This run uses the IHP SG13G2 PDK with a modified .lib file. The gates' delay, capacitance and power values were changed, so the results differ from those of the original IHP SG13G2. The other PDK files (.lef, .gds, wire RC) are unchanged.

<file path="src/rtl/alu_exec_ctrl.sv">
// ---------------------------------------------------------------------------
// alu_exec_ctrl
//   Issue-side controller for a 16-bit combinational ALU. Accepts decoded
//   instructions, reads the operands from an internal register file, and
//   drives registered alu_opcode/alu_a/alu_b. After one settle cycle it
//   captures the ALU result, writes it back to rd, updates the sticky flags
//   and presents the result on a valid/ready result port.
//
// Handshakes (both ports): a transfer happens on the rising clk edge where
//   valid and ready are both 1. A source holds valid (and its payload)
//   stable until that edge. instr_ready is 1 only in IDLE; res_valid and
//   res_* stay stable in WB until res_ready is seen.
//
// Ports
//   clk, rst_n                    clock (rising edge), async active-low reset
//   instr_valid/instr_ready       instruction handshake
//   instr_op/rd/rs/rt             opcode, destination, sources (rs->a, rt->b)
//   ld_en/ld_addr/ld_data         direct register-file load, any state
//   alu_opcode/alu_a/alu_b        registered operands to the ALU
//   alu_out/alu_cy/alu_zero       combinational ALU result
//   res_valid/res_ready           result handshake
//   res_data/res_cy/res_zero      result payload
//   flag_cy/flag_zero             flags of the last completed instruction
//   dbg_state                     FSM state (0 IDLE, 1 EXEC, 2 WB)
// ---------------------------------------------------------------------------
module alu_exec_ctrl #(
  parameter int DW = 16,
  parameter int AW = 3
) (
  input  logic          clk,
  input  logic          rst_n,
  input  logic          instr_valid,
  output logic          instr_ready,
  input  logic [2:0]    instr_op,
  input  logic [AW-1:0] instr_rd,
  input  logic [AW-1:0] instr_rs,
  input  logic [AW-1:0] instr_rt,
  input  logic          ld_en,
  input  logic [AW-1:0] ld_addr,
  input  logic [DW-1:0] ld_data,
  output logic [2:0]    alu_opcode,
  output logic [DW-1:0] alu_a,
  output logic [DW-1:0] alu_b,
  input  logic [DW-1:0] alu_out,
  input  logic          alu_cy,
  input  logic          alu_zero,
  output logic          res_valid,
  input  logic          res_ready,
  output logic [DW-1:0] res_data,
  output logic          res_cy,
  output logic          res_zero,
  output logic          flag_cy,
  output logic          flag_zero,
  output logic [1:0]    dbg_state
);

  localparam int NREG = 1 << AW;

  typedef enum logic [1:0] {
    S_IDLE = 2'd0,
    S_EXEC = 2'd1,
    S_WB   = 2'd2
  } state_t;

  state_t        state_q, state_d;
  logic [DW-1:0] regs_q [NREG];
  logic [DW-1:0] regs_d [NREG];
  logic [AW-1:0] rd_q, rd_d;
  logic [2:0]    alu_opcode_q, alu_opcode_d;
  logic [DW-1:0] alu_a_q, alu_a_d;
  logic [DW-1:0] alu_b_q, alu_b_d;
  logic          res_valid_q, res_valid_d;
  logic [DW-1:0] res_data_q, res_data_d;
  logic          res_cy_q, res_cy_d;
  logic          res_zero_q, res_zero_d;
  logic          flag_cy_q, flag_cy_d;
  logic          flag_zero_q, flag_zero_d;

  always_comb begin
    state_d      = state_q;
    rd_d         = rd_q;
    alu_opcode_d = alu_opcode_q;
    alu_a_d      = alu_a_q;
    alu_b_d      = alu_b_q;
    res_valid_d  = res_valid_q;
    res_data_d   = res_data_q;
    res_cy_d     = res_cy_q;
    res_zero_d   = res_zero_q;
    flag_cy_d    = flag_cy_q;
    flag_zero_d  = flag_zero_q;
    for (int i = 0; i < NREG; i++) regs_d[i] = regs_q[i];

    // Direct load first, so a write-back to the same register below overrides it.
    if (ld_en) regs_d[ld_addr] = ld_data;

    case (state_q)
      S_IDLE: begin
        if (instr_valid) begin
          // Operands come from regs_q: a load on this same edge is not forwarded.
          alu_opcode_d = instr_op;
          alu_a_d      = regs_q[instr_rs];
          alu_b_d      = regs_q[instr_rt];
          rd_d         = instr_rd;
          state_d      = S_EXEC;
        end
      end
      S_EXEC: begin
        res_data_d    = alu_out;
        res_cy_d      = alu_cy;
        res_zero_d    = alu_zero;
        regs_d[rd_q]  = alu_out;
        flag_cy_d     = alu_cy;
        flag_zero_d   = alu_zero;
        res_valid_d   = 1'b1;
        state_d       = S_WB;
      end
      S_WB: begin
        if (res_ready) begin
          res_valid_d = 1'b0;
          state_d     = S_IDLE;
        end
      end
      default: begin
        state_d     = S_IDLE;
        res_valid_d = 1'b0;
      end
    endcase
  end

  always_ff @(posedge clk or negedge rst_n) begin
    if (!rst_n) begin
      state_q      <= S_IDLE;
      rd_q         <= '0;
      alu_opcode_q <= '0;
      alu_a_q      <= '0;
      alu_b_q      <= '0;
      res_valid_q  <= 1'b0;
      res_data_q   <= '0;
      res_cy_q     <= 1'b0;
      res_zero_q   <= 1'b0;
      flag_cy_q    <= 1'b0;
      flag_zero_q  <= 1'b0;
      for (int i = 0; i < NREG; i++) regs_q[i] <= '0;
    end else begin
      state_q      <= state_d;
      rd_q         <= rd_d;
      alu_opcode_q <= alu_opcode_d;
      alu_a_q      <= alu_a_d;
      alu_b_q      <= alu_b_d;
      res_valid_q  <= res_valid_d;
      res_data_q   <= res_data_d;
      res_cy_q     <= res_cy_d;
      res_zero_q   <= res_zero_d;
      flag_cy_q    <= flag_cy_d;
      flag_zero_q  <= flag_zero_d;
      for (int i = 0; i < NREG; i++) regs_q[i] <= regs_d[i];
    end
  end

  assign instr_ready = (state_q == S_IDLE);
  assign alu_opcode  = alu_opcode_q;
  assign alu_a       = alu_a_q;
  assign alu_b       = alu_b_q;
  assign res_valid   = res_valid_q;
  assign res_data    = res_data_q;
  assign res_cy      = res_cy_q;
  assign res_zero    = res_zero_q;
  assign flag_cy     = flag_cy_q;
  assign flag_zero   = flag_zero_q;
  assign dbg_state   = state_q;

endmodule

</file>
<file path="config.mk">
export PLATFORM = ihp-sg13g2
export DESIGN_NAME = alu_exec_ctrl
export DESIGN_NICKNAME = d
export VERILOG_FILES = /design/src/rtl/alu_exec_ctrl.sv
export SDC_FILE = /design/constraint.sdc
export NUM_CORES = 1
export LEC_CHECK = 0
export BUFFER_PORTS_ARGS = -buffer_cell sg13g2_buf_2
export CAP_MARGIN = 0
export CORE_ASPECT_RATIO = 1.25
export CORE_UTILIZATION = 47
export DETAILED_ROUTE_END_ITERATION = 8
export GPL_TIMING_DRIVEN = 0
export LIB_FILES = /design/modified/sg13g2_stdcell_typ_1p20V_25C.lib
export PLACE_DENSITY = 0.74
export SLEW_MARGIN = 20
export SYNTH_ARGS = -nofsm -noshare
export SYNTH_HDL_FRONTEND = slang
export SYNTH_SLANG_ARGS = --single-unit
export TNS_END_PERCENT = 5
</file>
<file path="constraint.sdc">
create_clock -name clk -period 1.5 [get_ports clk]
set_clock_uncertainty 0.1 [all_clocks]
set_input_delay 0.075 -clock clk [delete_from_list [all_inputs] [get_ports clk]]
set_output_delay 0.075 -clock clk [all_outputs]
set_load 0.005 [all_outputs]
</file>
<file path="ihp-sg13g2_excerpts/config.mk">
# Some lines of ihp-sg13g2/config.mk
# The design's config.mk overrides what is set with ?=.
export DONT_USE_CELLS += \
sg13g2_lgcp_1 \
sg13g2_sighold \
sg13g2_slgcp_1 \
sg13g2_dfrbp_2
export IO_PLACER_V ?= Metal2
export IO_PLACER_H ?= Metal3
export CORE_MARGIN ?= 17.5
export PLACE_DENSITY ?= 0.65
export MIN_ROUTING_LAYER    ?= Metal2
export MAX_ROUTING_LAYER    ?= Metal5
</file>
<file path="ihp-sg13g2_excerpts/tech.lef">
# Some lines of ihp-sg13g2/lef/sg13g2_tech.lef
LAYER Metal2
  TYPE ROUTING ;
  DIRECTION VERTICAL ;
  PITCH 0.48 ;
  WIDTH 0.20 ;
END Metal2
LAYER Metal3
  TYPE ROUTING ;
  DIRECTION HORIZONTAL ;
  PITCH 0.42 ;
  WIDTH 0.20 ;
END Metal3
LAYER Metal4
  TYPE ROUTING ;
  DIRECTION VERTICAL ;
  PITCH 0.48 ;
  WIDTH 0.20 ;
END Metal4
LAYER Metal5
  TYPE ROUTING ;
  DIRECTION HORIZONTAL ;
  PITCH 0.42 ;
  WIDTH 0.20 ;
END Metal5
# Some lines of ihp-sg13g2/lef/sg13g2_stdcell.lef
SITE CoreSite
  CLASS CORE ;
  SIZE 0.48 BY 3.78 ;
END CoreSite
</file>
<file path="ihp-sg13g2_excerpts/setRC.tcl">
# Some lines of ihp-sg13g2/setRC.tcl
# kohm/um and pF/um, for estimates until the routed wires are extracted.
set_layer_rc -layer Metal2 -resistance 2.53519E-03 -capacitance 1.69121E-04
set_layer_rc -layer Metal3 -resistance 1.54329E-03 -capacitance 1.82832E-04
set_layer_rc -layer Metal4 -resistance 6.31424E-04 -capacitance 1.66454E-04
set_layer_rc -layer Metal5 -resistance 6.84051E-04 -capacitance 8.57431E-05
set_wire_rc -signal -resistance 2.07259E-03 -capacitance 1.73072E-04
set_wire_rc -clock -resistance 2.48603E-03 -capacitance 1.44812E-04
</file>
<file path="ihp-sg13g2_excerpts/modified/cells.lib">
/* modified .lib: these are not the original PDK's values */
/* An excerpt, not the whole library; the values are the modified ones that the flow read. It holds,
   for a selection of cell families, the type with the most instances after synthesis (run 1). Some
   cells of the worst setup path after layout (run 1) are included. Delay tables are given for some
   arcs of that path, cut to the rows and columns near its slews and loads. Of an arc's conditions,
   only those that set its delay on the path are kept. The other tables are samples, cut to their
   first index points. Everything else is left out. */
/* /design/modified/sg13g2_stdcell_typ_1p20V_25C.lib (modified) */
library (sg13g2_stdcell_typ_1p20V_25C) {
  delay_model : table_lookup;
  capacitive_load_unit (1,pf);
  leakage_power_unit : "1pW";
  time_unit : "1ns";
  voltage_unit : "1V";
  nom_voltage : 1.2;
  power_lut_template (POWER_7x7ds1) {
    variable_1 : input_transition_time;
    variable_2 : total_output_net_capacitance;
  }
  lu_table_template (TIMING_DELAY_7x7ds1) {
    variable_1 : input_net_transition;
    variable_2 : total_output_net_capacitance;
  }
  power_lut_template (passive_POWER_7x1ds1) {
    variable_1 : input_transition_time;
  }
  cell (sg13g2_a21o_1) {
    area : 12.7008;
    cell_leakage_power : 113.973;
    pin (X) {
      direction : "output";
      function : "((A1*A2)+B1)";
      timing () {
        related_pin : "A1";
        timing_sense : positive_unate;
        timing_type : combinational;
        cell_rise (TIMING_DELAY_7x7ds1) {
          index_1 ("0.0186, 0.0966");
          index_2 ("0.001, 0.0234");
          values ( \
            "0.0573458, 0.107537", \
            "0.0828165, 0.133096" \
          );
        }
      }
    }
    pin (A1) {
      direction : "input";
      capacitance : 0.00236429;
      rise_capacitance : 0.00235768;
      fall_capacitance : 0.00237092;
    }
    pin (A2) {
      direction : "input";
      capacitance : 0.00244239;
      rise_capacitance : 0.00248071;
      fall_capacitance : 0.00240405;
    }
    pin (B1) {
      direction : "input";
      capacitance : 0.00228952;
      rise_capacitance : 0.00234549;
      fall_capacitance : 0.00223356;
    }
  }
  cell (sg13g2_and3_1) {
    area : 12.7008;
    cell_leakage_power : 86.5306;
    pin (X) {
      direction : "output";
      function : "(A*B*C)";
      timing () {
        related_pin : "A";
        timing_sense : positive_unate;
        timing_type : combinational;
        cell_rise (TIMING_DELAY_7x7ds1) {
          index_1 ("0.0186, 0.0966, 0.174");
          index_2 ("0.001, 0.0234");
          values ( \
            "0.0925974, 0.170473", \
            "0.125351, 0.203753", \
            "0.149194, 0.229177" \
          );
        }
      }
    }
    pin (A) {
      direction : "input";
      capacitance : 0.00251036;
      rise_capacitance : 0.00250331;
      fall_capacitance : 0.0025174;
    }
    pin (B) {
      direction : "input";
      capacitance : 0.00248927;
      rise_capacitance : 0.00253096;
      fall_capacitance : 0.00244757;
    }
    pin (C) {
      direction : "input";
      capacitance : 0.00249726;
      rise_capacitance : 0.00255084;
      fall_capacitance : 0.00244367;
    }
  }
  cell (sg13g2_buf_1) {
    area : 7.2576;
    cell_leakage_power : 119.142;
    pin (X) {
      direction : "output";
      function : "A";
      timing () {
        related_pin : "A";
        timing_sense : positive_unate;
        timing_type : combinational;
        cell_rise (TIMING_DELAY_7x7ds1) {
          index_1 ("0.0966, 0.174");
          index_2 ("0.108, 0.18");
          values ( \
            "0.377324, 0.573472", \
            "0.398323, 0.594769" \
          );
        }
      }
    }
    pin (A) {
      direction : "input";
      capacitance : 0.00219549;
      rise_capacitance : 0.00222395;
      fall_capacitance : 0.00216703;
    }
  }
  cell (sg13g2_buf_2) {
    area : 9.072;
    pin (X) {
      direction : "output";
      function : "A";
      timing () {
        related_pin : "A";
        timing_sense : positive_unate;
        timing_type : combinational;
        cell_rise (TIMING_DELAY_7x7ds1) {
          index_1 ("0.0186, 0.0966, 0.174, 0.3294, 0.6408");
          index_2 ("0.001, 0.0468, 0.078, 0.1296");
          values ( \
            "0.0549469, 0.123678, 0.166568, 0.23708", \
            "0.0916382, 0.161429, 0.204271, 0.274734", \
            "0.115378, 0.18662, 0.229529, 0.300079", \
            "0.149736, 0.225123, 0.267332, 0.337472", \
            "0.196918, 0.281994, 0.323761, 0.393199" \
          );
        }
      }
    }
    pin (A) {
      direction : "input";
      capacitance : 0.00254068;
      rise_capacitance : 0.00258311;
      fall_capacitance : 0.00249825;
    }
  }
  cell (sg13g2_dfrbpq_1) {
    area : 48.9888;
    cell_leakage_power : 367.572;
    pin (Q) {
      direction : "output";
      function : "IQ";
      timing () {
        related_pin : "CLK";
        timing_sense : non_unate;
        timing_type : rising_edge;
        cell_rise (TIMING_DELAY_7x7ds1) {
          index_1 ("0.0186, 0.0966, 0.174");
          index_2 ("0.001, 0.0234");
          values ( \
            "0.178196, 0.252574", \
            "0.221027, 0.29606", \
            "0.250289, 0.325185" \
          );
        }
      }
    }
    pin (CLK) {
      direction : "input";
      capacitance : 0.00224344;
      rise_capacitance : 0.00240517;
      fall_capacitance : 0.00205475;
      internal_power () {
        rise_power (passive_POWER_7x1ds1) {
          index_1 ("0.0186, 0.0966");
          values ( \
            "0.010384, 0.0100209" \
          );
        }
      }
    }
    pin (D) {
      direction : "input";
      capacitance : 0.00114989;
      rise_capacitance : 0.00114172;
      fall_capacitance : 0.00115807;
    }
    pin (RESET_B) {
      direction : "input";
      capacitance : 0.00412019;
      rise_capacitance : 0.00412824;
      fall_capacitance : 0.00411349;
    }
    ff (IQ,IQN) {
      clear : "RESET_B'";
      clocked_on : "CLK";
      next_state : "D";
    }
  }
  cell (sg13g2_dlygate4sd3_1) {
    area : 16.3296;
    pin (X) {
      direction : "output";
      function : "A";
      timing () {
        related_pin : "A";
        timing_sense : positive_unate;
        timing_type : combinational;
        cell_rise (TIMING_DELAY_7x7ds1) {
          index_1 ("0.0186, 0.0966");
          index_2 ("0.001, 0.0234");
          values ( \
            "0.33815, 0.414496", \
            "0.377956, 0.454339" \
          );
        }
      }
    }
    pin (A) {
      direction : "input";
      capacitance : 0.0014567;
      rise_capacitance : 0.00143867;
      fall_capacitance : 0.00147474;
    }
  }
  cell (sg13g2_inv_1) {
    area : 5.4432;
    cell_leakage_power : 51.0326;
    pin (Y) {
      direction : "output";
      function : "!(A)";
      timing () {
        related_pin : "A";
        timing_sense : negative_unate;
        timing_type : combinational;
        cell_rise (TIMING_DELAY_7x7ds1) {
          index_1 ("0.0186, 0.0966");
          index_2 ("0.001, 0.0234, 0.039");
          values ( \
            "0.0154235, 0.0636727, 0.0961028", \
            "0.0298751, 0.0955342, 0.129256" \
          );
        }
      }
    }
    pin (A) {
      direction : "input";
      capacitance : 0.0031542;
      rise_capacitance : 0.00321112;
      fall_capacitance : 0.00309728;
    }
  }
  cell (sg13g2_mux2_1) {
    area : 18.144;
    cell_leakage_power : 182.291;
    pin (X) {
      direction : "output";
      function : "(!S*A0)+(S*A1)";
      internal_power () {
        related_pin : "S";
        rise_power (POWER_7x7ds1) {
          index_1 ("0.0186, 0.0966");
          index_2 ("0.001, 0.0234, 0.039");
          values ( \
            "0.00789679, 0.00822791, 0.00825184", \
            "0.00781732, 0.00813166, 0.00818246" \
          );
        }
      }
    }
    pin (A0) {
      direction : "input";
      capacitance : 0.00275274;
      rise_capacitance : 0.00279478;
      fall_capacitance : 0.0027107;
    }
    pin (A1) {
      direction : "input";
      capacitance : 0.00285576;
      rise_capacitance : 0.00289763;
      fall_capacitance : 0.0028139;
    }
    pin (S) {
      direction : "input";
      capacitance : 0.00499981;
      rise_capacitance : 0.00504562;
      fall_capacitance : 0.00495399;
    }
  }
  cell (sg13g2_mux4_1) {
    area : 38.1024;
    pin (X) {
      direction : "output";
      function : "(A0*(!S0*!S1))+(A1*(S0*!S1))+(A2*(!S0*S1))+(A3*(S0*S1))";
      timing () {
        related_pin : "S0";
        timing_sense : negative_unate;
        timing_type : combinational;
        when : "(A2 * !A3 * S1)";
        cell_fall (TIMING_DELAY_7x7ds1) {
          index_1 ("0.3294, 0.6408, 1.263");
          index_2 ("0.001, 0.0234");
          values ( \
            "0.23451, 0.298124", \
            "0.278372, 0.342197", \
            "0.342061, 0.40631" \
          );
        }
      }
    }
    pin (A0) {
      direction : "input";
      capacitance : 0.00275458;
      rise_capacitance : 0.00279762;
      fall_capacitance : 0.00271153;
    }
    pin (A1) {
      direction : "input";
      capacitance : 0.00273214;
      rise_capacitance : 0.00277254;
      fall_capacitance : 0.00269175;
    }
    pin (A2) {
      direction : "input";
      capacitance : 0.00275324;
      rise_capacitance : 0.00279457;
      fall_capacitance : 0.00271191;
    }
    pin (A3) {
      direction : "input";
      capacitance : 0.00281438;
      rise_capacitance : 0.00285456;
      fall_capacitance : 0.0027742;
    }
    pin (S0) {
      direction : "input";
      capacitance : 0.00816629;
      rise_capacitance : 0.00973235;
      fall_capacitance : 0.00660023;
    }
    pin (S1) {
      direction : "input";
      capacitance : 0.00496787;
      rise_capacitance : 0.00502257;
      fall_capacitance : 0.00491317;
    }
  }
  cell (sg13g2_nand2b_1) {
    area : 9.072;
    cell_leakage_power : 154.342;
    pin (Y) {
      direction : "output";
      function : "!(!A_N*B)";
      timing () {
        related_pin : "A_N";
        timing_sense : positive_unate;
        timing_type : combinational;
        cell_rise (TIMING_DELAY_7x7ds1) {
          index_1 ("0.0186, 0.0966, 0.174");
          index_2 ("0.001, 0.0234, 0.039");
          values ( \
            "0.0562571, 0.126968, 0.173971", \
            "0.0922764, 0.163604, 0.210808", \
            "0.114993, 0.186973, 0.234103" \
          );
        }
      }
    }
    pin (A_N) {
      direction : "input";
      capacitance : 0.00257851;
      rise_capacitance : 0.00261291;
      fall_capacitance : 0.0025441;
    }
    pin (B) {
      direction : "input";
      capacitance : 0.00347918;
      rise_capacitance : 0.00361527;
      fall_capacitance : 0.0033431;
    }
  }
  cell (sg13g2_nor2_1) {
    area : 7.2576;
    cell_leakage_power : 49.7541;
    pin (Y) {
      direction : "output";
      function : "!(A+B)";
      timing () {
        related_pin : "A";
        timing_sense : negative_unate;
        timing_type : combinational;
        cell_rise (TIMING_DELAY_7x7ds1) {
          index_1 ("0.0186, 0.0966");
          index_2 ("0.001, 0.0234");
          values ( \
            "0.0398505, 0.164271", \
            "0.0623301, 0.193838" \
          );
        }
      }
    }
    pin (A) {
      direction : "input";
      capacitance : 0.00307109;
      rise_capacitance : 0.0030423;
      fall_capacitance : 0.00309987;
    }
    pin (B) {
      direction : "input";
      capacitance : 0.00294825;
      rise_capacitance : 0.0030227;
      fall_capacitance : 0.00287379;
    }
  }
  cell (sg13g2_o21ai_1) {
    area : 9.072;
    cell_leakage_power : 89.9144;
    pin (Y) {
      direction : "output";
      function : "!((A1+A2)*B1)";
      timing () {
        related_pin : "A2";
        timing_sense : negative_unate;
        timing_type : combinational;
        cell_rise (TIMING_DELAY_7x7ds1) {
          index_1 ("0.0186, 0.0966");
          index_2 ("0.001, 0.0234");
          values ( \
            "0.0561444, 0.207709", \
            "0.0843815, 0.241912" \
          );
        }
      }
      internal_power () {
        related_pin : "B1";
        rise_power (POWER_7x7ds1) {
          index_1 ("0.0186, 0.0966");
          index_2 ("0.001, 0.0234");
          values ( \
            "0.000914854, 0.00119228", \
            "0.000832005, 0.00106478" \
          );
        }
      }
    }
    pin (A1) {
      direction : "input";
      capacitance : 0.00360756;
      rise_capacitance : 0.00370667;
      fall_capacitance : 0.00350844;
    }
    pin (A2) {
      direction : "input";
      capacitance : 0.00357444;
      rise_capacitance : 0.00377447;
      fall_capacitance : 0.00337442;
    }
    pin (B1) {
      direction : "input";
      capacitance : 0.0034343;
      rise_capacitance : 0.00353059;
      fall_capacitance : 0.00333801;
    }
  }
}
</file>
Results with the modified .lib:
### The excerpt's cells in the synthesized netlist (run 1)

Cells by type:

| cell | number | total area (sq um) |
|---|---|---|
| mux2_1 | 280 | 5080.3 |
| dfrbpq_1 | 187 | 9160.9 |
| o21ai_1 | 162 | 1469.7 |
| nand2b_1 | 131 | 1188.4 |
| buf_1 | 44 | 319.3 |
| buf_2 | 42 | 381.0 |
| mux4_1 | 32 | 1219.3 |
| nor2_1 | 6 | 43.5 |
| inv_1 | 4 | 21.8 |
| a21o_1 | 1 | 12.7 |
| and3_1 | 1 | 12.7 |
| other types (12) | 82 | 1074.1 |
| total | 972 | 19983.8 |

### Slew, load and delay along the final worst setup path (run 1)

With extracted wires. A load is pins plus wire; the timer also models wire resistance, so a delay can differ from the table's value at that load.

| start of the path | value |
|---|---|
| kind | input to register |
| arrival at the input port | 0.0750 ns |

Arc by arc:

| cell | pins | edges | input wire delay (ns) | input slew (ns) | fanout | output load (pF) | arc delay (ns) |
|---|---|---|---|---|---|---|---|
| dlygate4sd3_1 | A->X | rise->rise | 0.0002 | 0.0004 | 1 | 0.0105 | 0.3612 |
| buf_2 | A->X | rise->rise | 0.0002 | 0.0605 | 7 | 0.0926 | 0.2053 |
| buf_2 | A->X | rise->rise | 0.0004 | 0.1901 | 3 | 0.0435 | 0.1845 |
| buf_1 | A->X | rise->rise | 0.0005 | 0.0979 | 8 | 0.1113 | 0.3851 |
| mux4_1 | S0->X | rise->fall | 0.0020 | 0.4450 | 1 | 0.0122 | 0.2826 |
| o21ai_1 | A2->Y | fall->rise | 0.0002 | 0.0582 | 1 | 0.0022 | 0.0785 |

| end of the path | value |
|---|---|
| data arrival time | 1.5758 ns |
| required time | 1.6154 ns |
| setup slack | 0.0396 ns |

Results with the modified .lib:
==> results of run 1 <==
critical path: cells and delay by family:
| kind | cells | cell delay [ns] |
|---|---|---|
| AOI/OAI and AO/OA | 1 | 0.08 |
| buffers and inverters | 4 | 1.14 |
| muxes | 1 | 0.28 |
logic make-up after synthesis:
group | after synthesis | synth area share (%)
AOI/OAI and AO/OA | 163 | 7.42
buffers and inverters | 122 | 6.92
DFF | 187 | 45.8
muxes | 312 | 31.5
and+or+nand+nor | 188 | 8.30
area by class of cell:
class                      instances  area, um^2
buffer                           118        1370
clock buffer                      54        1550
fill                            2105       17800
inverter                           4        21.8
multi-input combinational        663        9450
sequential                       187        9160
timing repair buffer             230        2340
path summary, 6_finish.rpt:
path / startpoint / end / slack (ns) / cells past startpoint
min in group asynchronous: rst_n / regs_q[75]$_DFF_PN0_ / 0.20 / 3
max in group asynchronous: rst_n / flag_cy$_DFFE_PN0P_ / 0.35 / 6
max: instr_rs[1] / alu_a[11]$_DFFE_PN0P_ / 0.04 / 6
max reg2reg: dbg_state[1]$_DFFE_PN0P_ / regs_q[121]$_DFF_PN0_ / 0.06 / 6
min reg2reg: alu_b[1]$_DFFE_PN0P_ / alu_b[1]$_DFFE_PN0P_ / 0.22 / 2
min: instr_rt[0] / alu_b[8]$_DFFE_PN0P_ / 0.04 / 3
Yosys cell counts:
library cell / count
sg13g2_mux2_1: 280
sg13g2_dfrbpq_1: 187
sg13g2_o21ai_1: 162
sg13g2_nand2b_1: 131
sg13g2_buf_1: 44
sg13g2_buf_2: 42
sg13g2_nand2_1: 36
sg13g2_mux4_1: 32
sg13g2_buf_4: 20
sg13g2_buf_8: 8
sg13g2_nor2_1: 6
sg13g2_nor3_1: 5
sg13g2_buf_16: 4
sg13g2_inv_1: 4
sg13g2_nand3_1: 2
sg13g2_nor2b_2: 2
sg13g2_a21o_1: 1
sg13g2_and3_1: 1
sg13g2_nand2_2: 1
sg13g2_nand2b_2: 1
sg13g2_nand4_1: 1
sg13g2_nor3_2: 1
sg13g2_nor4_1: 1
sequential cells by signal (all words and copies together), names as in the netlist:
register / flops
alu_a: 16
alu_b: 16
alu_opcode: 3
dbg_state: 2
flag_cy: 1
flag_zero: 1
rd_q: 3
regs_q: 128
res_data: 16
res_valid: 1
stage by stage:
| stage | instance area (um^2) | hold WS (ns) | worst slack [ns] |
|---|---|---|---|
| after floorplan | 20000 | 0.0856 | 0.347 |
| after global placement | 20600 | 0.153 | -1.02 |
| after detailed placement | 21400 | 0.151 | -0.460 |
| after CTS | 23800 | 0.0108 | 0.00674 |
| after global routing | 23900 | 0.00702 | 0.000565 |
| final | 23900 | 0.0371 | 0.0397 |
per-layer routing:
metal,share of wire (%),vias to the layer above
Metal5,0.58,-
Metal4,9.2,35
Metal3,44,533
Metal2,47,4346
Metal1,-,4181
layout by cell type, fill, tap and decap left out, types with 4 or more instances in the layout:
master | synthesis | routed
sg13g2_mux2_1 | 280 | 280
sg13g2_dfrbpq_1 | 187 | 185
sg13g2_o21ai_1 | 162 | 162
sg13g2_buf_1 | 44 | 144
sg13g2_nand2b_1 | 131 | 131
sg13g2_buf_2 | 42 | 121
sg13g2_dlygate4sd3_1 | 0 | 47
sg13g2_buf_8 | 8 | 46
sg13g2_nand2_1 | 36 | 36
sg13g2_mux4_1 | 32 | 32
sg13g2_buf_4 | 20 | 24
sg13g2_buf_16 | 4 | 20
sg13g2_nor2_1 | 6 | 6
sg13g2_inv_1 | 4 | 4
sg13g2_nor3_1 | 5 | 4
report_power, final:
group	switching, mW	internal (mW)	total [mW]
clock	1.52	2.19	3.72
sequential	1.18	9.54	10.7
combinational	2.38	3.09	5.47
timing repair:
item | CTS | global route
endpoints found under the hold margin | 153 | 0
setup endpoints to repair | 78 | 54
resized for setup | 21 | 6
hold buffers | 47 | 0
pin swaps | 1 | 0
setup buffers | 1 | 4
==> flow_summary.json, run 1 <==
{
  "result_of_the_run": "complete, but fails checks",
  "violations": "max-fanout violations",
  "final-instance-count-excl-fill": 1256,
  "synth_seq_area_share_pct": 45.8,
  "critPathSlowestCell": "sg13g2_buf_1",
  "netlist_instances": 972,
  "grt_start_max_net_pins": 17,
  "power_density_nw_per_um2": 833,
  "cap_violations": 0,
  "antenna_cells_inserted": 0,
  "rows": 60,
  "finalSetupViolations": 0,
  "headroom_to_the_max_slew_limit_pct": 82.2,
  "placeableCoreArea_um2": 41700,
  "synth.largest_area_cell": "sg13g2_dfrbpq_1",
  "unrepaired_setup_endpoints_after_global_routing": "no",
  "globalRoutemetal3Util_pct": 19.0,
  "wl_metal2_mm": 25.1,
  "use_metal4_pct": 1.39,
  "totalNegativeSetupSlack_ns": 0,
  "track_usage_pct": 12.2,
  "cts_tree": "built",
  "grt.metal2_usage_pct": 29.5,
  "hold_path_class": "input port to flip-flop",
  "post-layout-total-power_mw": 19.9,
  "tap-cell-count": 0,
  "cts_sinks": 187,
  "fraction_of_layout_instances_using_a_drive_strength_above_1_pct": 17.4,
  "final_util_pct": 57.3,
  "netlist.area_leader.share_pct": 45.8,
  "nets": 1307,
  "peakVddDrop_mv": 22.1,
  "route.vias.total": 9095,
  "dominant_cells_by_area_after_synthesis": "sg13g2_dfrbpq_1 46%, sg13g2_mux2_1 25%, sg13g2_o21ai_1 7.4%, sg13g2_mux4_1 6.1%, sg13g2_nand2b_1 5.9%",
  "path_clk_slew_ns": 0.03,
  "post_drt_via_cell_ratio": 7.24,
  "placed_cells": 1148,
  "grt_overflow": 0,
  "fanout_violations": 1,
  "crit_top_cell": "sg13g2_buf_2",
  "critical_path_required_ns": 1.62,
  "globalRoute.busiestLayer": "Metal2",
  "chipWidth_um": 219,
  "detailedRoute.firstIterationViolations": 743,
  "area_added_between_synthesis_and_finish_pct": 19.5,
  "placement.io_buffers": 72,
  "crit_path_max_fanout": 8,
  "worstSetupPathType": "input port to flip-flop",
  "routed_wire_length_per_instance_um": 42.9,
  "critPathCaptureType": "flip-flop",
  "worst_ep_arrival_time_ns": 1.58,
  "wire_length_of_the_first_global_routing_pass_mm": 76.3,
  "critPathMaxStageDelay_ns": 0.39,
  "syn_avg_cell_area_um2": 20.6,
  "slew_viol_final": 0,
  "clk-insertion-delay-late_ns": 0.36,
  "final.period_utilization_pct": 97.4,
  "cellLeakagePower_nw": 830,
  "hpwlAfterDp_mm": 40.4,
  "ys.warnings.count": 1,
  "wl_mm": 53.9,
  "critPathLaunchType": "input port",
  "post_synthesis_instance_area_um2": 20000,
  "first_global_vias": 8887,
  "hold_viol_final": 0,
  "clock_path_buffers": 3,
  "cts_made_buffers": 49,
  "metal3_wirelength_mm": 23.5,
  "die_area_um2": 58300,
  "yosysUniqueCellTypes": 23,
  "postRouteAntennaNets": 0,
  "post_synthesis_register_bit_count": 187,
  "metal4WireLength_mm": 4.95,
  "period_needed_ns": 1.46,
  "initial_core_util_pct": 47.9,
  "synth.net_count": 1026,
  "cts_htree_levels": 5,
  "first_pass_iters": 5,
  "dieHeight_um": 266,
  "fmaxAchievable_ghz": 0.685,
  "place_congestion": 0.482,
  "drt_drc": 0,
  "antenna_violations_before_repair": 0,
  "critical_path.cell_chain": "dlygate4sd3_1, buf_2, buf_2, buf_1, mux4_1, o21ai_1",
  "slew_worst_pin_ns": 0.445,
  "io_pins": 113,
  "clock_root_buffer_master": "sg13g2_buf_8"
}
Power figures use the tool's default switching activity.
==> run 2: changes to the inputs <==
--- a/config.mk
+++ b/config.mk
@@ -13,6 +13,8 @@
 export GPL_TIMING_DRIVEN = 0
 export LIB_FILES = /design/modified/sg13g2_stdcell_typ_1p20V_25C.lib
 export PLACE_DENSITY = 0.74
+export RECOVER_POWER = 100
+export REMOVE_ABC_BUFFERS = 1
 export SLEW_MARGIN = 20
 export SYNTH_ARGS = -nofsm -noshare
 export SYNTH_HDL_FRONTEND = slang
Results with the modified .lib:
==> run 2 against run 1 <==
Compared with the run above: clock power about the same; total power down 2.4%; highest routed layer is now Metal4; the flow still finishes with violations (max-fanout violations); largest cell class unchanged; utilization shrank 1.7 points; largest power group unchanged; non-clock buffer count decreased by 38; global-route usage down 1.7 points; worst hold slack gained 0.020 ns; first-iteration DRC count decreased by 11%.
==> flow_summary.json, run 2 (synthesis results as in run 1) <==
{
  "cellLeakagePower_nw": 831,
  "final.period_utilization_pct": 98.7,
  "track_usage_pct": 10.5,
  "critPathCaptureType": "flip-flop",
  "result_of_the_run": "complete, but fails checks",
  "finalSetupViolations": 0,
  "tap-cell-count": 0,
  "rows": 60,
  "timing.rr.end": "regs_q[14]$_DFF_PN0_",
  "critical_path_required_ns": 1.62,
  "dpl-instance-area_um2": 20700,
  "fmaxAchievable_ghz": 0.675,
  "place_congestion": 0.513,
  "fraction_of_layout_instances_using_a_drive_strength_above_1_pct": 11.5,
  "wire_length_of_the_first_global_routing_pass_mm": 67.7,
  "period_needed_ns": 1.48,
  "hold_path_class": "input port to flip-flop",
  "cts_sinks": 187,
  "cap_violations": 0,
  "route.vias.total": 8300,
  "placement.io_buffers": 112,
  "cts_made_buffers": 49,
  "first_pass_iters": 4,
  "area.sequential_um2": 9160,
  "nets": 1269,
  "placed_cells": 1113,
  "reg2reg_depth": 6,
  "cts_tree": "built",
  "clk-insertion-delay-late_ns": 0.36,
  "worst_slack_ns": 0.0194,
  "path_clk_slew_ns": 0.03,
  "final_design_area_no_fill_um2": 23200,
  "hold_viol_final": 0,
  "final-instance-count-excl-fill": 1218,
  "routed_wire_length_per_instance_um": 37.8,
  "fanout_violations": 1,
  "placeableCoreArea_um2": 41700,
  "slew_viol_final": 0,
  "grt_overflow": 0,
  "crit_path_max_fanout": 8,
  "worstSetupPathType": "input port to flip-flop",
  "peakVddDrop_mv": 12.8,
  "fillCellCount": 2175,
  "drt_drc": 0,
  "hold_path_end": "regs_q[42]$_DFF_PN0_",
  "clock_root_buffer_master": "sg13g2_buf_8",
  "worst_ep_arrival_time_ns": 1.60,
  "wl_mm": 46.0,
  "power_density_nw_per_um2": 838,
  "number_of_flip_flops_in_the_largest_register": 128,
  "setup_slack_of_the_most_critical_reg_to_reg_path_ns": 0.04,
  "area_added_between_synthesis_and_finish_pct": 16.0,
  "critPathLaunchType": "input port",
  "slew_worst_pin_ns": 0.498,
  "post_drt_via_cell_ratio": 6.81,
  "most_frequent_cells_in_the_layout": "280 x sg13g2_mux2_1, 188 x sg13g2_buf_1, 186 x sg13g2_dfrbpq_1",
  "chipWidth_um": 219,
  "violations": "max-fanout violations",
  "headroom_to_the_max_slew_limit_pct": 80.2,
  "worst_hold_path.num_cells": 4,
  "place_ws_ns": -1.22,
  "postRouteAntennaNets": 0,
  "initial_core_util_pct": 47.9,
  "crit-reg2reg-launch": "dbg_state[0]$_DFFE_PN0P_",
  "clock_path_buffers": 3,
  "die_area_um2": 58300,
  "detailedRoute.firstIterationViolations": 660,
  "max_flop_register": "regs_q",
  "multi_input_area_um2": 9470,
  "hpwlAfterDp_mm": 33.1,
  "cts_htree_levels": 5,
  "layout.cells.most_common": "sg13g2_mux2_1",
  "grt_start_max_net_pins": 17,
  "dieHeight_um": 266,
  "first_global_vias": 8542,
  "io_pins": 113,
  "antenna_violations_before_repair": 0,
  "launch_instance_of_the_worst_min_delay_path": "ld_addr[1]",
  "antenna_cells_inserted": 0
}
run 2: changes by cell type in the layout (fill, tap and decap cells not counted), moves of 2 or more:
cell	delta
sg13g2_buf_2	-56
sg13g2_nor2_1	-2
sg13g2_buf_8	-5
sg13g2_buf_1	+44
sg13g2_buf_16	-4
sg13g2_nor2_2	+2
sg13g2_buf_4	-17
run 2: worst max-delay path, cell delays in order:
cell and delay, ns:
sg13g2_buf_2 0.07, sg13g2_nand2_1 0.10, sg13g2_nor3_1 0.32, sg13g2_buf_1 0.37
sg13g2_buf_1 0.38, sg13g2_mux2_1 0.19, sg13g2_mux2_1 0.09
run 2: final cells by class:
class / count / share of cell area, %
inverter: 4 / 0.0940
timing repair buffer: 310 / 12.8
clock buffer: 54 / 6.69
sequential: 187 / 39.5
multi-input combinational: 663 / 40.9
run 2: worst max-delay path by stage:
| stage | start | endpoint | slack [ns] | cells after the start |
|---|---|---|---|---|
| 2_1_floorplan | dbg_state[0]$_DFFE_PN0P_ | regs_q[112]$_DFF_PN0_ | -0.63 | 3 |
| 3_3_place_gp | dbg_state[0]$_DFFE_PN0P_ | regs_q[119]$_DFF_PN0_ | -2.23 | 3 |
| 3_5_place_dp | dbg_state[0]$_DFFE_PN0P_ | regs_q[54]$_DFF_PN0_ | -1.22 | 7 |
| 4_1_cts | dbg_state[1]$_DFFE_PN0P_ | regs_q[109]$_DFF_PN0_ | -0.06 | 6 |
| 5_1_grt | dbg_state[0]$_DFFE_PN0P_ | regs_q[66]$_DFF_PN0_ | -0.009 | 6 |
| 6_report | ld_addr[0] | regs_q[43]$_DFF_PN0_ | 0.02 | 7 |
run 2: layer usage:
layer   vias to the layer above  wire [um]  track usage, %  share of wire, %
Metal1                     4107          -               -                 -
Metal2                     3978      23200            25.4                50
Metal3                      215      21200            17.2                46
Metal4                        0       1590           0.183               3.5
Metal5                        -          0               0                 0
run 2: timing repair:
item                       4_1_cts  5_1_grt
setup endpoints to repair      110       55
pin swaps                        3        0
gates resized for setup         40       11
hold buffers                    46        1
setup buffers                    4        0
cloned                           0        0
hold endpoints to repair       153        1
run 2: power by group:
group / switching (mW) / internal [mW]
sequential: 1.14 / 9.54
combinational: 2.16 / 2.90
clock: 1.49 / 2.19
total: 4.79 / 14.6
run 2: stage by stage:
stage | power (mW) | TNS (ns) | utilization (%) | hold WS [ns]
final | 19.4 | 0 | 55.6 | 0.0576
after global routing | 20.3 | -0.0296 | 55.6 | 0.0316
after CTS | 19.5 | -0.820 | 55.7 | -0.195
after global placement | 15.4 | -372.95 | 47.1 | 0.150
after detailed placement | 15.7 | -60.55 | 49.7 | 0.154
after floorplan | 13.9 | -49.31 | - | 0.0856
==> run 3: changes to the inputs <==
==> constraint.sdc (replaced) <==
create_clock -name clk -period 1.5 [get_ports clk]
set_clock_uncertainty 0.1 [all_clocks]
set_input_delay 0.075 -clock clk [delete_from_list [all_inputs] [get_ports clk]]
set_output_delay 0.075 -clock clk [all_outputs]
set_load 0.01 [all_outputs]
Results with the modified .lib:
==> run 3 against run 2 <==
Compared with the run above: the flow still finishes with violations (max-fanout violations); cell area about the same; worst setup slack got worse by 0.00080 ns; first-iteration DRC count unchanged; clock power about the same; count of clock-buffer cells in the layout unchanged; combinational power increased by 3%; die area unchanged; sequential cell count unchanged; utilization about the same; worst hold slack about the same; register-to-register slack about the same.
==> flow_summary.json, run 3 (synthesis results as in run 1) <==
{
  "antenna_cells_inserted": 0,
  "period_needed_ns": 1.48,
  "slew_viol_final": 0,
  "most_frequent_cells_in_the_layout": "280 x sg13g2_mux2_1, 189 x sg13g2_buf_1, 186 x sg13g2_dfrbpq_1",
  "io_pins": 113,
  "final_design_area_no_fill_um2": 23200,
  "nets": 1269,
  "worst_slack_ns": 0.0186,
  "totalNegativeSetupSlack_ns": 0,
  "peakVddDrop_mv": 12.8,
  "fillCellCount": 2176,
  "die_area_um2": 58300,
  "wl_mm": 46.0,
  "cts_sinks": 187,
  "cts_htree_levels": 5,
  "fraction_of_layout_instances_using_a_drive_strength_above_1_pct": 11.4,
  "multi_input_area_um2": 9470,
  "post_drt_via_cell_ratio": 6.82,
  "final.period_utilization_pct": 98.8,
  "critPathLaunchType": "input port",
  "setup_slack_of_the_most_critical_reg_to_reg_path_ns": 0.04,
  "hold_viol_final": 0,
  "clk-insertion-delay-late_ns": 0.36,
  "area_added_between_synthesis_and_finish_pct": 16.0,
  "fin_worst_hold_slack_ns": 0.0576,
  "clock_path_buffers": 3,
  "postRouteAntennaNets": 0,
  "number_of_flip_flops_in_the_largest_register": 128,
  "fmaxAchievable_ghz": 0.675,
  "grt_overflow": 0,
  "finalSetupViolations": 0,
  "tap-cell-count": 0,
  "placeableCoreArea_um2": 41700,
  "result_of_the_run": "complete, but fails checks",
  "rows": 60,
  "final-instance-count-excl-fill": 1218,
  "crit_path_max_fanout": 8,
  "area.sequential_um2": 9160,
  "worst_ep_arrival_time_ns": 1.60,
  "reg2reg_depth": 6,
  "headroom_to_the_max_slew_limit_pct": 80.2,
  "max_flop_register": "regs_q",
  "cellLeakagePower_nw": 830,
  "post-layout-total-power_mw": 19.6,
  "hold_path_class": "input port to flip-flop",
  "critical_path_required_ns": 1.62,
  "worstSetupPathType": "input port to flip-flop",
  "placement.io_buffers": 112,
  "cts_made_buffers": 49,
  "route.vias.total": 8302,
  "first_global_vias": 8542,
  "chipWidth_um": 219,
  "violations": "max-fanout violations",
  "power_density_nw_per_um2": 844,
  "dieHeight_um": 266,
  "grt_start_max_net_pins": 17,
  "clock_root_buffer_master": "sg13g2_buf_8",
  "wire_length_of_the_first_global_routing_pass_mm": 67.7,
  "detailedRoute.firstIterationViolations": 660,
  "final_util_pct": 55.6,
  "layout.cells.most_common": "sg13g2_mux2_1",
  "place_ws_ns": -1.22,
  "cts_tree": "built",
  "cap_violations": 0,
  "first_pass_iters": 4,
  "placed_cells": 1113,
  "drt_drc": 0,
  "fanout_violations": 1,
  "path_clk_slew_ns": 0.03,
  "routed_wire_length_per_instance_um": 37.8,
  "antenna_violations_before_repair": 0,
  "hpwlAfterDp_mm": 33.1,
  "initial_core_util_pct": 47.9,
  "critPathCaptureType": "flip-flop",
  "dpl-instance-area_um2": 20700,
  "worst_hold_path.num_cells": 4,
  "place_congestion": 0.513,
  "slew_worst_pin_ns": 0.498,
  "track_usage_pct": 10.5
}
[run 3: critical path: stages]
cell            delay, ns
sg13g2_buf_2         0.07
sg13g2_nand2_1       0.10
sg13g2_nor3_1        0.32
sg13g2_buf_1         0.37
sg13g2_buf_1         0.38
sg13g2_mux2_1        0.19
sg13g2_mux2_1        0.09
[run 3: timing repair]
action	in CTS	in global routing
hold buffers	46	1
gates resized for setup	40	11
hold endpoints to repair	153	1
setup buffers	4	0
setup endpoints to repair	110	55
pin swaps	3	0
[run 3: final timing paths]
kind                                                end                      from
worst max-delay path               regs_q[43]$_DFF_PN0_                ld_addr[0]
worst min-delay path               regs_q[42]$_DFF_PN0_                ld_addr[1]
worst max register to register     regs_q[14]$_DFF_PN0_  dbg_state[0]$_DFFE_PN0P_
worst min register to register    alu_b[12]$_DFFE_PN0P_     alu_b[12]$_DFFE_PN0P_
max in group asynchronous          regs_q[61]$_DFF_PN0_                     rst_n
min in group asynchronous       res_data[9]$_DFFE_PN0P_                     rst_n
[run 3: area by class of cell]
cell class | instances | share of cell area [%]
multi-input combinational | 663 | 40.9
timing repair buffer | 310 | 12.8
inverter | 4 | 0.0940
sequential | 187 | 39.5
clock buffer | 54 | 6.69
[run 3: metal layers]
layer   vias up  GRT usage (%)  wire [um]
Metal5        -              0          0
Metal4        0          0.183       1590
Metal3      211           17.2      21200
Metal2     3985           25.4      23200
Metal1     4106              -          -
[run 3: report_power, final]
group	total (mW)	internal, mW	switching [mW]
combinational	5.20	2.90	2.30
clock	3.69	2.19	1.49
sequential	10.7	9.54	1.14
total	19.6	14.6	4.93
